[src/rtl/ysyx_25070198_pkg.sv]
// Shared definitions for the ysyx_25070198 core: the memory-access state encoding,
// access-size codes and bus timeout default. The ifu uses the same package.
package ysyx_25070198_pkg;

    typedef enum logic [2:0] {
        ST_IDLE = 3'd0,
        ST_REQ  = 3'd1,
        ST_WAIT = 3'd2,
        ST_DONE = 3'd3,
        ST_HOLD = 3'd4
    } lsu_state_t;

    localparam logic [1:0] SIZE_BYTE = 2'b00;
    localparam logic [1:0] SIZE_HALF = 2'b01;
    localparam logic [1:0] SIZE_WORD = 2'b10;

    localparam int TIMEOUT_DEFAULT = 256;

    // Words need addr[1:0]==0, halves need addr[0]==0; bytes are always aligned.
    function automatic logic is_misaligned(input logic [1:0] addr_lo, input logic [1:0] size);
        logic mis;
        case (size)
            SIZE_WORD: mis = (addr_lo != 2'b00);
            SIZE_HALF: mis = addr_lo[0];
            default:   mis = 1'b0;
        endcase
        return mis;
    endfunction

endpackage

[src/rtl/ysyx_25070198_lsu_align.sv]
// Load data alignment: selects the addressed byte/half of the captured bus word
// and sign- or zero-extends it to 32 bits.
module ysyx_25070198_lsu_align
    import ysyx_25070198_pkg::*;
(
    input  logic [31:0] rdata,
    input  logic [1:0]  addr_lo,
    input  logic [1:0]  size,
    input  logic        is_signed,
    output logic [31:0] ldata
);

    logic [7:0]  byte_s;
    logic [15:0] half_s;

    // Lane select followed by extension according to access size.
    always_comb begin
        byte_s = 8'h00;
        half_s = 16'h0000;
        ldata  = rdata;
        case (addr_lo)
            2'b00:   byte_s = rdata[7:0];
            2'b01:   byte_s = rdata[15:8];
            2'b10:   byte_s = rdata[23:16];
            2'b11:   byte_s = rdata[31:24];
            default: byte_s = rdata[7:0];
        endcase
        half_s = addr_lo[1] ? rdata[31:16] : rdata[15:0];
        case (size)
            SIZE_BYTE: ldata = {{24{is_signed & byte_s[7]}}, byte_s};
            SIZE_HALF: ldata = {{16{is_signed & half_s[15]}}, half_s};
            default:   ldata = rdata;
        endcase
    end

endmodule

[src/rtl/ysyx_25070198_lsu.sv]
// Load/store unit: turns a held exu load/store request into a single bus
// transaction, with misalignment and response-timeout error completion.
module ysyx_25070198_lsu
    import ysyx_25070198_pkg::*;
#(
    parameter int TIMEOUT = TIMEOUT_DEFAULT
) (
    input  logic        clock,
    input  logic        reset,
    input  logic        mem_ren,
    input  logic        mem_wen,
    input  logic [31:0] mem_addr,
    input  logic [31:0] mem_wdata,
    input  logic [3:0]  mem_mask,
    input  logic [1:0]  io_lsu_size,
    input  logic        load_signed,
    output logic        io_lsu_respValid,
    output logic [31:0] mem_rdata,
    output logic [31:0] lsu_ldata,
    output logic        lsu_err,
    output logic        lsu_busy,
    output logic        lsu_bus_reqValid,
    output logic [31:0] lsu_bus_addr,
    output logic        lsu_bus_wen,
    output logic [31:0] lsu_bus_wdata,
    output logic [3:0]  lsu_bus_wmask,
    output logic [1:0]  lsu_bus_size,
    input  logic        lsu_bus_respValid,
    input  logic [31:0] lsu_bus_rdata
);

    localparam int CNT_W = (TIMEOUT > 1) ? $clog2(TIMEOUT) : 1;
    localparam logic [CNT_W-1:0] CNT_LAST = CNT_W'(TIMEOUT - 1);

    lsu_state_t       state_r, state_nxt_s;
    logic [CNT_W-1:0] cnt_r;
    logic [31:0]      addr_r, wdata_r, rdata_r;
    logic [3:0]       mask_r;
    logic [1:0]       size_r;
    logic             signed_r, wen_r, err_r;
    logic             req_s, mis_s, bus_active_s, timeout_s;

    assign req_s     = mem_ren | mem_wen;
    assign mis_s     = is_misaligned(mem_addr[1:0], io_lsu_size);
    assign timeout_s = (cnt_r == CNT_LAST);

    // State register.
    always_ff @(posedge clock) begin
        if (reset) begin
            state_r <= ST_IDLE;
        end else begin
            state_r <= state_nxt_s;
        end
    end

    // Next-state logic; HOLD waits for the exu to drop its request.
    always_comb begin
        state_nxt_s = state_r;
        case (state_r)
            ST_IDLE: begin
                if (req_s) begin
                    state_nxt_s = mis_s ? ST_DONE : ST_REQ;
                end else begin
                    state_nxt_s = ST_IDLE;
                end
            end
            ST_REQ:  state_nxt_s = ST_WAIT;
            ST_WAIT: begin
                if (lsu_bus_respValid || timeout_s) begin
                    state_nxt_s = ST_DONE;
                end else begin
                    state_nxt_s = ST_WAIT;
                end
            end
            ST_DONE: state_nxt_s = ST_HOLD;
            ST_HOLD: begin
                if (!req_s) begin
                    state_nxt_s = ST_IDLE;
                end else begin
                    state_nxt_s = ST_HOLD;
                end
            end
            default: state_nxt_s = ST_IDLE;
        endcase
    end

    // Request latch, wait counter, captured read data and error flag.
    always_ff @(posedge clock) begin
        if (reset) begin
            cnt_r    <= '0;
            addr_r   <= 32'h0000_0000;
            wdata_r  <= 32'h0000_0000;
            rdata_r  <= 32'h0000_0000;
            mask_r   <= 4'h0;
            size_r   <= 2'b00;
            signed_r <= 1'b0;
            wen_r    <= 1'b0;
            err_r    <= 1'b0;
        end else begin
            case (state_r)
                ST_IDLE: begin
                    if (req_s) begin
                        addr_r   <= mem_addr;
                        wdata_r  <= mem_wdata;
                        mask_r   <= mem_mask;
                        size_r   <= io_lsu_size;
                        signed_r <= load_signed;
                        wen_r    <= mem_wen;
                        err_r    <= mis_s;
                    end else begin
                        err_r    <= err_r;
                    end
                end
                ST_REQ: cnt_r <= '0;
                ST_WAIT: begin
                    if (lsu_bus_respValid) begin
                        rdata_r <= wen_r ? rdata_r : lsu_bus_rdata;
                        err_r   <= 1'b0;
                    end else if (timeout_s) begin
                        rdata_r <= 32'h0000_0000;
                        err_r   <= 1'b1;
                    end else begin
                        cnt_r   <= cnt_r + CNT_W'(1);
                    end
                end
                default: cnt_r <= cnt_r;
            endcase
        end
    end

    // Bus fields are only driven while a transaction is outstanding.
    assign bus_active_s     = (state_r == ST_REQ) || (state_r == ST_WAIT);
    assign lsu_bus_reqValid = (state_r == ST_REQ);
    assign lsu_bus_addr     = bus_active_s ? addr_r  : 32'h0000_0000;
    assign lsu_bus_wen      = bus_active_s & wen_r;
    assign lsu_bus_wdata    = bus_active_s ? wdata_r : 32'h0000_0000;
    assign lsu_bus_wmask    = bus_active_s ? mask_r  : 4'h0;
    assign lsu_bus_size     = bus_active_s ? size_r  : 2'b00;

    assign io_lsu_respValid = (state_r == ST_DONE);
    assign lsu_busy         = (state_r != ST_IDLE);
    assign lsu_err          = err_r;
    assign mem_rdata        = rdata_r;

    ysyx_25070198_lsu_align u_align (
        .rdata     (rdata_r),
        .addr_lo   (addr_r[1:0]),
        .size      (size_r),
        .is_signed (signed_r),
        .ldata     (lsu_ldata)
    );

endmodule

[config.mk]
export PLATFORM = asap7
export DESIGN_NAME = ysyx_25070198_lsu
export DESIGN_NICKNAME = d
export VERILOG_FILES = /design/src/rtl/ysyx_25070198_pkg.sv /design/src/rtl/ysyx_25070198_lsu_align.sv /design/src/rtl/ysyx_25070198_lsu.sv
export SDC_FILE = /design/constraint.sdc
export NUM_CORES = 1
export LEC_CHECK = 0
export BUFFER_PORTS_ARGS = -buffer_cell BUFx2_ASAP7_75t_R
export CORE_UTILIZATION = 30
export CORNER = TC
export DETAILED_ROUTE_END_ITERATION = 10
export GPL_TIMING_DRIVEN = 0
export PLACE_DENSITY = 0.59
export SLEW_MARGIN = 10
export SYNTH_ARGS = -nofsm -noshare
export SYNTH_HDL_FRONTEND = slang
export SYNTH_SLANG_ARGS = --single-unit
[constraint.sdc]
# times in ps, capacitances in fF
create_clock -name clock -period 262 [get_ports clock]
set_input_delay 13.1 -clock clock [delete_from_list [all_inputs] [get_ports clock]]
set_output_delay 13.1 -clock clock [all_outputs]
set_load 2 [all_outputs]
==> flow_metrics.env, run 1 <==
export IMPL_status="finished, violations left"
export IMPL_violated_checks="setup timing"
export IMPL_die_area_sq_um=359
export IMPL_grt_overflow_total=0
export IMPL_slew_at_the_pin_closest_to_its_max_slew_limit_ps=70.0
export IMPL_port_buffer_count=245
export IMPL_worst_ep_required_time_ps=249
export IMPL_setup_slack_ps=-79.9
export IMPL_ys_seq_area_frac=0.392
export IMPL_drive_above_1_share=0.721
export IMPL_clockBufferDepth=2
export IMPL_clock_pin_transition_on_the_worst_setup_and_hold_timing_paths_ps=17
export IMPL_worst_path_arrival_ps=329
export IMPL_avgViaCountPerCell=6.22
export IMPL_critical_path_startpoint_type="register"
export IMPL_grt_pass1_vias=8224
export IMPL_clock_root_buffer="BUFx4_ASAP7_75t_R"
export IMPL_route_vias_total=8812
export IMPL_globalplace_congestion=0.556
export IMPL_max_freq_ghz=2.92
export IMPL_power_density_mw_per_mm2=22400
export IMPL_dr_pass1_iters=4
export IMPL_timing_hold_ws_ps=3.10
export IMPL_core_region_area_sq_um=283
export IMPL_synth_warning_count=1
export IMPL_antenna_violating_nets_post_route=0
export IMPL_avgSynthCellArea_sq_um=0.127
export IMPL_timing_max_cap_violations=0
export IMPL_layout_commonest_cell="BUFx2_ASAP7_75t_R"
export IMPL_critical_path_reg2reg_startpoint="state_r[1]"
export IMPL_max_slew_margin_rel=0.781
export IMPL_grt_pass1_wl_um=4340
export IMPL_syn_nets=789
export IMPL_max_stage_delay_ps=58
export IMPL_clock_skew_final_ps=5.41
export IMPL_final_max_slew_violation_count=0
export IMPL_post_synth_instance_area_sq_um=86.3
export IMPL_synthArstFlopShare=0
export IMPL_worst_skew_pair_late_latency_ps=84
export IMPL_hold_violations=0
export IMPL_final_min_period_over_clock_period=1.31
export IMPL_die_width_um=19.0
export IMPL_hold_path_startpoint="lsu_bus_rdata[14]"
export IMPL_drt_wl_total_um=3040
export IMPL_layout_cells_most_common_list="BUFx2_ASAP7_75t_R, DFFHQNx1_ASAP7_75t_R, NAND2x1_ASAP7_75t_R"
export IMPL_cellLeakagePower_nw=169
export IMPL_m4_wirelength_um=313
export IMPL_ys_types=27
export IMPL_path_cells="BUFx3, NAND2x1, OA21x2, OA211x2, OAI21x1, BUFx6f, OAI21x1, BUFx3"
export IMPL_irDropWorstVdd_mv=6.07
export IMPL_syn_to_final_growth_pct=80.2
export IMPL_cts_htree_levels=4
export IMPL_number_of_cts_inserted_buffers=17
export IMPL_fill_cells=1313
export IMPL_synth_seq_cells=116
export IMPL_setup_worst_path_end_class="output pin"
export IMPL_fin_setup_tns_ps=-5228
export IMPL_initial_core_util=0.305
export IMPL_setup_viol_count_final=122
export IMPL_first_iter_violations=149
export IMPL_floorplan_io_pins=247
export IMPL_cts_tree="done"
export IMPL_layout_core_utilization=0.550
export IMPL_dp_hpwl_um=1960
export IMPL_tot_gr_track_use=0.0953
export IMPL_post_synth_inst_count=681
export IMPL_layout_min_cycle_time_ps=342
export IMPL_route_detailed_drc=0
export IMPL_placement_rows=62
export IMPL_wl_m2_um=1140
export IMPL_worst_path_dominant_cell_family="compound AO/OA/AOI/OAI gates"
export IMPL_routed_wl_m3_um=1470
export IMPL_mean_routed_wirelength_per_cell_um=2.15
export IMPL_grt_start_max_net_pins=17
export IMPL_timing_critical_path_fanout_max=6
export IMPL_chipHeight_um=19.0
export IMPL_critical_path_class="reg -> out"
export IMPL_critPathSlowestCell="DFFHQNx1_ASAP7_75t_R"
export IMPL_unrepaired_setup_endpoints_after_global_routing="true"
export IMPL_timing_hold_worst_class="in -> reg"
export IMPL_antenna_cells=0
export IMPL_clock_sink_count=116
export IMPL_worst_path_buf_inv=3
export IMPL_finalNetCount=1387
export IMPL_dominantRegCellSynth="DFFHQNx1_ASAP7_75t_R"
export IMPL_critical_path_startpoint="addr_r[1]"
==> tightest hold or removal path: stages <==
cell	delay, ps
BUFx2_ASAP7_75t_R	15
BUFx2_ASAP7_75t_R	17
BUFx2_ASAP7_75t_R	17
AND2x2_ASAP7_75t_R	18
OA21x2_ASAP7_75t_R	22
==> where the power goes <==
part           switching, mW  internal [mW]
Sequential             0.144          0.740
Clock                  0.277          0.438
Combinational          0.877           1.00
Total                   1.30           2.18
==> kinds of logic after synthesis <==
kind of cell | Yosys count | share of synthesized area
compound gates | 190 | 0.257
xor+xnor | 2 | 0.00372
buf+inv | 108 | 0.0749
flops | 116 | 0.392
simple gates | 265 | 0.272
==> registers in the layout (all words and copies together) (netlist names) <==
register / flops
state_r: 3
wdata_r: 32
size_r: 2
wen_r: 1
signed_r: 1
mem_rdata: 32
cnt_r: 8
addr_r: 32
lsu_err: 1
mask_r: 4
==> area by class of cell <==
cell class / count / area (sq um) / area share
multi-input cells: 457 / 50.8 / 0.327
inverters: 56 / 2.51 / 0.0161
well taps: 124 / 3.62 / 0.0233
plain buffers: 51 / 7.16 / 0.0460
clock inverters: 10 / 1.95 / 0.0126
clock buffers: 22 / 5.09 / 0.0327
repair buffers: 580 / 50.6 / 0.325
flip-flops and latches: 116 / 33.8 / 0.218
==> worst paths after layout <==
kind / end / slack, ps / cells after the start
worst min register to register: cnt_r[7] / 60 / 1
worst max-delay path: lsu_ldata[18] / -80 / 8
worst max register to register: cnt_r[0] / -13 / 9
worst min-delay path: mem_rdata[14] / 3 / 5
==> metrics by stage <==
step	cells	instance area, sq um	power (mW)	setup WS (ps)
global placement	1050	108	1.98	-52.0
floorplan	681	86.4	1.68	-5.58
global route	1416	155	3.57	-93.1
detailed placement	1050	108	1.98	-51.1
finish	1416	155	3.48	-79.9
CTS	1332	145	3.32	-84.1
==> what timing repair did <==
| item | CTS | global route |
|---|---|---|
| setup buffers | 21 | 16 |
| hold buffers | 223 | 66 |
| setup endpoints to repair | 206 | 207 |
| cloned | 7 | 4 |
| resized for setup | 293 | 68 |
| endpoints found under the hold margin | 114 | 66 |
| pin swaps | 12 | 32 |
==> cells in the mapped netlist (all sizes together) (3+ instances only) <==
cell    count  area, sq um
AND2       33         2.89
AND3       15         1.31
AND4        3        0.306
AO21       11        0.962
AO221       6        0.875
AOI21       4        0.467
BUF        52         4.01
DFFHQN    116         33.8
INV        56         2.45
NAND2      93         8.19
NOR2      105         9.19
OA21       39         3.98
OA211      86         10.0
OA22       17         2.48
OAI21      21         2.45
OAI22       4        0.583
OR2         6        0.525
OR3         4        0.350
OR4         3        0.306
==> layer usage <==
layer	GRT usage	up-vias	share of wire
M1	-	3489	-
M2	0.208	4676	0.37
M3	0.185	532	0.48
M4	0.0451	115	0.10
M5	0.0283	0	0.040
M6	0	0	0
M7	0	-	0
(Power assumes the default switching activity.)
==> run 2, diff against run 1 <==
Settings changed: SYNTH_HIERARCHICAL set to 1, SYNTH_MINIMUM_KEEP_SIZE set to 0.
==> run 2 against run 1 <==
Critical path type unchanged. Largest cell class unchanged. Cell count up 0.85%. Hold slack gained 0.75 ps. Sequential power is essentially flat. Sequential share of layout area is 0.68 points lower. Area after synthesis is the same. Fmax decreased by 8.2%. The flow still finishes with violations (setup timing). Non-clock buffer count rose by 19. Critical endpoint is now lsu_ldata[14]. Core utilization rose by 1.8 points. Combinational power up 9%. Cell area increased by 3.2%. Highest routed layer unchanged. Setup slack worse by 30 ps.
==> flow_metrics.env, run 2 <==
export IMPL_fin_setup_tns_ps=-7003
export IMPL_cts_tree="done"
export IMPL_final_max_slew_violation_count=0
export IMPL_worst_ep_required_time_ps=249
export IMPL_xor_xnor_fraction_of_synth_area=0.00372
export IMPL_worst_skew_pair_late_latency_ps=84
export IMPL_final_min_period_over_clock_period=1.42
export IMPL_finish_cell_count_without_fillers=1428
export IMPL_die_width_um=19.0
export IMPL_synth_warning_count=33
export IMPL_timing_critical_path_fanout_max=8
export IMPL_clock_sink_count=116
export IMPL_grt_overflow_total=0
export IMPL_irDropWorstVdd_mv=7.39
export IMPL_dp_hpwl_um=2000
export IMPL_critical_path_startpoint_type="register"
export IMPL_initial_core_util=0.305
export IMPL_max_slew_margin_rel=0.758
export IMPL_max_freq_ghz=2.69
export IMPL_die_area_sq_um=359
export IMPL_layout_commonest_cell="BUFx2_ASAP7_75t_R"
export IMPL_power_density_mw_per_mm2=21900
export IMPL_setup_viol_count_final=206
export IMPL_synth_fa_ha_area_frac=0
export IMPL_timing_max_cap_violations=0
export IMPL_tot_gr_track_use=0.0949
export IMPL_mean_routed_wirelength_per_cell_um=2.18
export IMPL_avgSynthCellArea_sq_um=0.128
export IMPL_antenna_cells=0
export IMPL_ff_latch_area_sq_um=33.8
export IMPL_clock_skew_final_ps=5.90
export IMPL_avgViaCountPerCell=6.43
export IMPL_fill_cells=1317
export IMPL_total_cell_area_at_the_placement_stage_sq_um=108
export IMPL_synthTopCellsByArea="DFFHQNx1_ASAP7_75t_R, NOR2x1_ASAP7_75t_R, OA211x2_ASAP7_75t_R, NAND2x1_ASAP7_75t_R, AND2x2_ASAP7_75t_R"
export IMPL_critPathSlowestCell="DFFHQNx1_ASAP7_75t_R"
export IMPL_m4_wirelength_um=207
export IMPL_synth_top_cell_by_area="DFFHQNx1_ASAP7_75t_R"
export IMPL_status="finished, violations left"
export IMPL_route_vias_total=9180
export IMPL_critPathMostFrequentCell="BUFx6f_ASAP7_75t_R"
export IMPL_post_synth_inst_count=673
export IMPL_synth_compound_gate_area_share=0.263
export IMPL_wl_m2_um=1120
export IMPL_grt_start_max_net_pins=17
export IMPL_clock_root_buffer="BUFx4_ASAP7_75t_R"
export IMPL_grt_pass1_vias=8416
export IMPL_synth_seq_cells=116
export IMPL_placement_rows=62
export IMPL_layout_cells_most_common_list="BUFx2_ASAP7_75t_R, DFFHQNx1_ASAP7_75t_R, BUFx6f_ASAP7_75t_R"
export IMPL_area_fraction_in_and_or_nand_and_nor_cells_after_synthesis=0.265
export IMPL_core_region_area_sq_um=283
export IMPL_finalNetCount=1399
export IMPL_final_area_sq_um=161
export IMPL_dominant_combinational_cell_family_by_area_after_synthesis="simple AND/OR/NAND/NOR gates"
export IMPL_antenna_violating_nets_post_route=0
export IMPL_first_iter_violations=161
export IMPL_cellLeakagePower_nw=176
export IMPL_violated_checks="setup timing"
export IMPL_route_detailed_drc=0
export IMPL_setup_worst_path_end_class="output pin"
export IMPL_drive_above_1_share=0.761
export IMPL_clockBufferDepth=2
export IMPL_critical_path_reg2reg_startpoint="state_r[1]"
export IMPL_chipHeight_um=19.0
export IMPL_dominantRegCellSynth="DFFHQNx1_ASAP7_75t_R"
export IMPL_ys_types=31
export IMPL_syn_nets=781
export IMPL_floorplan_io_pins=247
export IMPL_number_of_cts_inserted_buffers=17
export IMPL_port_buffer_count=246
export IMPL_cts_htree_levels=4
export IMPL_yosysMostFrequentCell="DFFHQNx1_ASAP7_75t_R"
export IMPL_hold_path_startpoint="mem_addr[0]"
export IMPL_critical_path_startpoint="addr_r[1]"
export IMPL_dr_pass1_iters=4
export IMPL_timing_hold_worst_class="in -> reg"
export IMPL_globalplace_congestion=0.584
export IMPL_post_synth_instance_area_sq_um=86.3
export IMPL_slew_at_the_pin_closest_to_its_max_slew_limit_ps=77.4
export IMPL_yosys_top_cells_count="DFFHQNx1_ASAP7_75t_R, NOR2x1_ASAP7_75t_R, OA211x2_ASAP7_75t_R"
export IMPL_path_cells="INVx2, BUFx6f, AND2x4, AO21x1, AO33x2, BUFx6f, AO222x2, BUFx6f"
export IMPL_syn_to_final_growth_pct=86.1
export IMPL_worst_path_arrival_ps=359
export IMPL_unrepaired_setup_endpoints_after_global_routing="true"
export IMPL_synthArstFlopShare=0
export IMPL_max_stage_delay_ps=54
export IMPL_critical_path_class="reg -> out"
export IMPL_timing_hold_ws_ps=3.85
export IMPL_grt_pass1_wl_um=4320
export IMPL_ys_seq_area_frac=0.392
export IMPL_placed_cells_incl_taps=1043
export IMPL_routed_wl_m3_um=1560
export IMPL_synth_top_area_share=0.392
export IMPL_totalPowerFinal_mw=3.51
export IMPL_clock_pin_transition_on_the_worst_setup_and_hold_timing_paths_ps=15
export IMPL_drt_wl_total_um=3110
export IMPL_multiInputGateArea_sq_um=53.7
export IMPL_hold_violations=0
export IMPL_setup_slack_ps=-110
export IMPL_layout_min_cycle_time_ps=372
-- run 2: changes by cell type in the layout (fill, tap and decap cells not counted), moves of 7 or more --
cell                 before  now
AO221x2_ASAP7_75t_R       0    7
AO22x1_ASAP7_75t_R        0    7
AND2x2_ASAP7_75t_R       33   16
AO222x2_ASAP7_75t_R       0    8
NAND2x2_ASAP7_75t_R       2   36
AO221x1_ASAP7_75t_R       6   13
AO21x1_ASAP7_75t_R       11   19
AND2x4_ASAP7_75t_R        0   32
BUFx6f_ASAP7_75t_R       84  105
OA211x2_ASAP7_75t_R      86   76
NOR2x1_ASAP7_75t_R       28   43
NOR2x2_ASAP7_75t_R       77   63
NAND2x1_ASAP7_75t_R      91   35
OAI21x1_ASAP7_75t_R      21    2
-- run 2: path summary, 6_finish.rpt --
path / end / slack (ps) / depth (start not counted)
worst min-delay path: addr_r[0] / 4 / 4
worst min register to register: cnt_r[7] / 58 / 1
worst max register to register: mem_rdata[9] / -20 / 7
worst max-delay path: lsu_ldata[14] / -110 / 8
-- run 2: layout make-up --
| class | instances | area share |
|---|---|---|
| Clock inverter | 14 | 0.0154 |
| Clock buffer | 18 | 0.0223 |
| Multi-Input combinational cell | 449 | 0.334 |
| Tap cell | 124 | 0.0225 |
| Timing Repair Buffer | 600 | 0.333 |
| Sequential cell | 116 | 0.211 |
| Buffer | 50 | 0.0450 |
| Inverter | 57 | 0.0163 |
-- run 2: power breakdown --
part	switching (mW)	internal [mW]
registers	0.143	0.740
clock network	0.277	0.315
logic	0.909	1.13
-- run 2: cell families after synthesis --
group	after synthesis
AO/OA/AOI/OAI	189
XOR/XNOR	2
buffers and inverters	108
flip-flops	116
AND/OR/NAND/NOR	258
-- run 2: what timing repair did --
action | 4_1_cts | 5_1_grt
gates resized for setup | 253 | 210
gates cloned | 7 | 13
endpoints found under the hold margin | 108 | 74
pin swaps | 14 | 117
setup endpoints to repair | 203 | 197
hold buffers | 221 | 74
setup buffers | 21 | 23
-- run 2: per-layer routing --
metal / GRT usage / vias up / share of wire
M4: 0.0267 / 222 / 0.066
M5: 0.0471 / 0 / 0.074
M2: 0.200 / 4858 / 0.36
M6: 0 / 0 / 0
M1: - / 3546 / -
M7: 0 / - / 0
M3: 0.191 / 554 / 0.50
-- run 2: metrics by stage --
step / setup WS (ps) / util
after floorplan: -3.66 / -
after global placement: -43.3 / 0.381
after detailed placement: -44.5 / 0.381
after CTS: -112 / 0.502
after global routing: -123 / 0.567
final: -110 / 0.567
-- run 2: critical path, delay by kind of cell, from the launching register on --
kind | cells | cell delay [ps]
flops | 1 | 54
compound gates | 3 | 118
simple gates | 1 | 18
buf+inv | 4 | 84
==> run 3, diff against run 2 <==
Settings changed: SETUP_SLACK_MARGIN set to 30.0.
==> run 3 against run 2 <==
The flow still finishes with violations (setup timing). Combinational power grew 8%. Setup slack gained 11 ps. First-iteration DRC count grew 38%. Critical path depth is the same. Critical path type unchanged. Critical endpoint is now lsu_ldata[13].
==> flow_metrics.env, run 3 (same netlist as run 2, synthesis figures left out) <==
export IMPL_status="finished, violations left"
export IMPL_violated_checks="setup timing"
export IMPL_core_region_area_sq_um=283
export IMPL_final_min_period_over_clock_period=1.38
export IMPL_setup_slack_ps=-98.9
export IMPL_port_buffer_count=246
export IMPL_hold_violations=0
export IMPL_comb_power_share=0.595
export IMPL_final_max_slew_violation_count=0
export IMPL_p_seq_frac=0.240
export IMPL_unrepaired_setup_endpoints_after_global_routing="true"
export IMPL_slew_at_the_pin_closest_to_its_max_slew_limit_ps=84.6
export IMPL_timing_max_cap_violations=0
export IMPL_chipHeight_um=19.0
export IMPL_layout_commonest_cell="BUFx2_ASAP7_75t_R"
export IMPL_layout_core_utilization=0.578
export IMPL_fill_cells=1266
export IMPL_die_width_um=19.0
export IMPL_irDropWorstVdd_mv=8.56
export IMPL_grt_pass1_wl_um=4460
export IMPL_critPathMostFrequentCell="BUFx6f_ASAP7_75t_R"
export IMPL_die_area_sq_um=359
export IMPL_drive_above_1_share=0.779
export IMPL_clock_pin_transition_on_the_worst_setup_and_hold_timing_paths_ps=15
export IMPL_max_freq_ghz=2.77
export IMPL_placement_rows=62
export IMPL_cts_tree="done"
export IMPL_route_detailed_drc=0
export IMPL_number_of_cts_inserted_buffers=17
export IMPL_avgViaCountPerCell=6.33
export IMPL_timing_hold_worst_class="in -> reg"
export IMPL_place_worst_setup_slack_ps=-27.0
export IMPL_antenna_violating_nets_post_route=0
export IMPL_clock_skew_final_ps=4.86
export IMPL_mean_routed_wirelength_per_cell_um=2.19
export IMPL_netSwitchingFraction=0.371
export IMPL_dr_pass1_iters=4
export IMPL_first_iter_violations=222
export IMPL_finalNetCount=1401
export IMPL_initial_core_util=0.305
export IMPL_route_vias_total=9058
export IMPL_fin_setup_tns_ps=-5789
export IMPL_clock_root_buffer="BUFx4_ASAP7_75t_R"
export IMPL_wl_m2_um=1140
export IMPL_tot_gr_track_use=0.0973
export IMPL_layout_cells_most_common_list="BUFx2_ASAP7_75t_R, DFFHQNx1_ASAP7_75t_R, BUFx6f_ASAP7_75t_R"
export IMPL_clock_sink_count=116
export IMPL_timing_hold_ws_ps=4.71
export IMPL_floorplan_io_pins=247
export IMPL_drt_wl_total_um=3130
export IMPL_power_density_mw_per_mm2=22600
export IMPL_max_slew_margin_rel=0.736
export IMPL_layout_min_cycle_time_ps=361
export IMPL_m4_wirelength_um=288
export IMPL_grt_overflow_total=0
export IMPL_max_stage_delay_ps=53
export IMPL_globalplace_congestion=0.539
export IMPL_grt_pass1_vias=8519
export IMPL_clockBufferDepth=2
export IMPL_timing_critical_path_fanout_max=5
export IMPL_critical_path_startpoint_type="register"
export IMPL_cts_htree_levels=4
export IMPL_holdPathStages=4
export IMPL_setup_worst_path_end_class="output pin"
export IMPL_r2r_cells=8
export IMPL_path_cells="INVx2, BUFx6f, AND2x4, AO21x1, AO33x2, BUFx6f, AO222x2, BUFx6f"
export IMPL_worst_ep_required_time_ps=249
export IMPL_routed_wl_m3_um=1580
export IMPL_critPathSlowestCell="DFFHQNx1_ASAP7_75t_R"
export IMPL_antenna_cells=0
export IMPL_setup_viol_count_final=142
export IMPL_power_clock_fraction=0.165
export IMPL_critical_path_class="reg -> out"
export IMPL_dp_hpwl_um=1920
export IMPL_cellLeakagePower_nw=182
export IMPL_p_switching_mw=1.37
export IMPL_worst_path_arrival_ps=348
export IMPL_grt_start_max_net_pins=17
export IMPL_syn_to_final_growth_pct=89.4
export IMPL_worst_skew_pair_late_latency_ps=83
export IMPL_power_internal_mw=2.33
## run 3: cell count changes in the layout (fill, tap and decap cells not counted), sizes merged
cell     delta
BUF         +2
CKINVDC     -1
INV         +1
## run 3: power by group through the flow
stage / Clock (mW) / Combinational [mW] / Sequential, mW
2_1_floorplan: 0 / 0.838 / 0.846
3_3_place_gp: 0 / 1.12 / 0.854
3_5_place_dp: 0 / 1.12 / 0.854
4_1_cts: 0.619 / 2.05 / 0.877
5_1_grt: 0.639 / 2.27 / 0.893
6_report: 0.611 / 2.20 / 0.888
## run 3: final timing paths
check | slack (ps) | to | from
max | -99 | lsu_ldata[13] | addr_r[1]
max reg2reg | -8 | wdata_r[25] | state_r[2]
min reg2reg | 58 | cnt_r[7] | cnt_r[7]
min | 5 | addr_r[1] | mem_addr[1]
## run 3: critical path: cells and delay by family (launching register included)
| family | cells | cell delay (ps) |
|---|---|---|
| flip-flops | 1 | 53 |
| AND/OR/NAND/NOR | 1 | 18 |
| AO/OA/AOI/OAI | 3 | 113 |
| buffers and inverters | 4 | 79 |
## run 3: final cells by class
type / instances / area, sq um / share of cell area
Inverter: 57 / 2.67 / 0.0163
Sequential cell: 116 / 33.8 / 0.207
Clock inverter: 14 / 2.26 / 0.0138
Clock buffer: 18 / 3.81 / 0.0233
Buffer: 51 / 8.33 / 0.0509
Timing Repair Buffer: 601 / 55.7 / 0.341
Tap cell: 124 / 3.62 / 0.0221
Multi-Input combinational cell: 449 / 53.2 / 0.326
## run 3: repair_timing
| action | CTS | global route |
|---|---|---|
| gates cloned | 25 | 1 |
| setup endpoints to repair | 218 | 220 |
| resized for setup | 406 | 66 |
| hold buffers | 228 | 56 |
| setup buffers | 38 | 7 |
| endpoints found under the hold margin | 108 | 56 |
| pin swaps | 55 | 9 |
## run 3: stage by stage
step	power, mW	instances	cell area (sq um)
2_1_floorplan	1.68	673	86.8
3_3_place_gp	1.98	1043	108
3_5_place_dp	1.97	1043	108
4_1_cts	3.54	1366	155
5_1_grt	3.80	1430	163
6_report	3.70	1430	163
## run 3: layer usage
metal  vias up  GRT usage  part of all wire
M2        4803      0.208              0.36
M1        3550          -                 -
M6           0          0                 0
M4         137     0.0436             0.092
M3         568      0.193              0.50
M5           0     0.0316             0.039
M7           -          0                 0
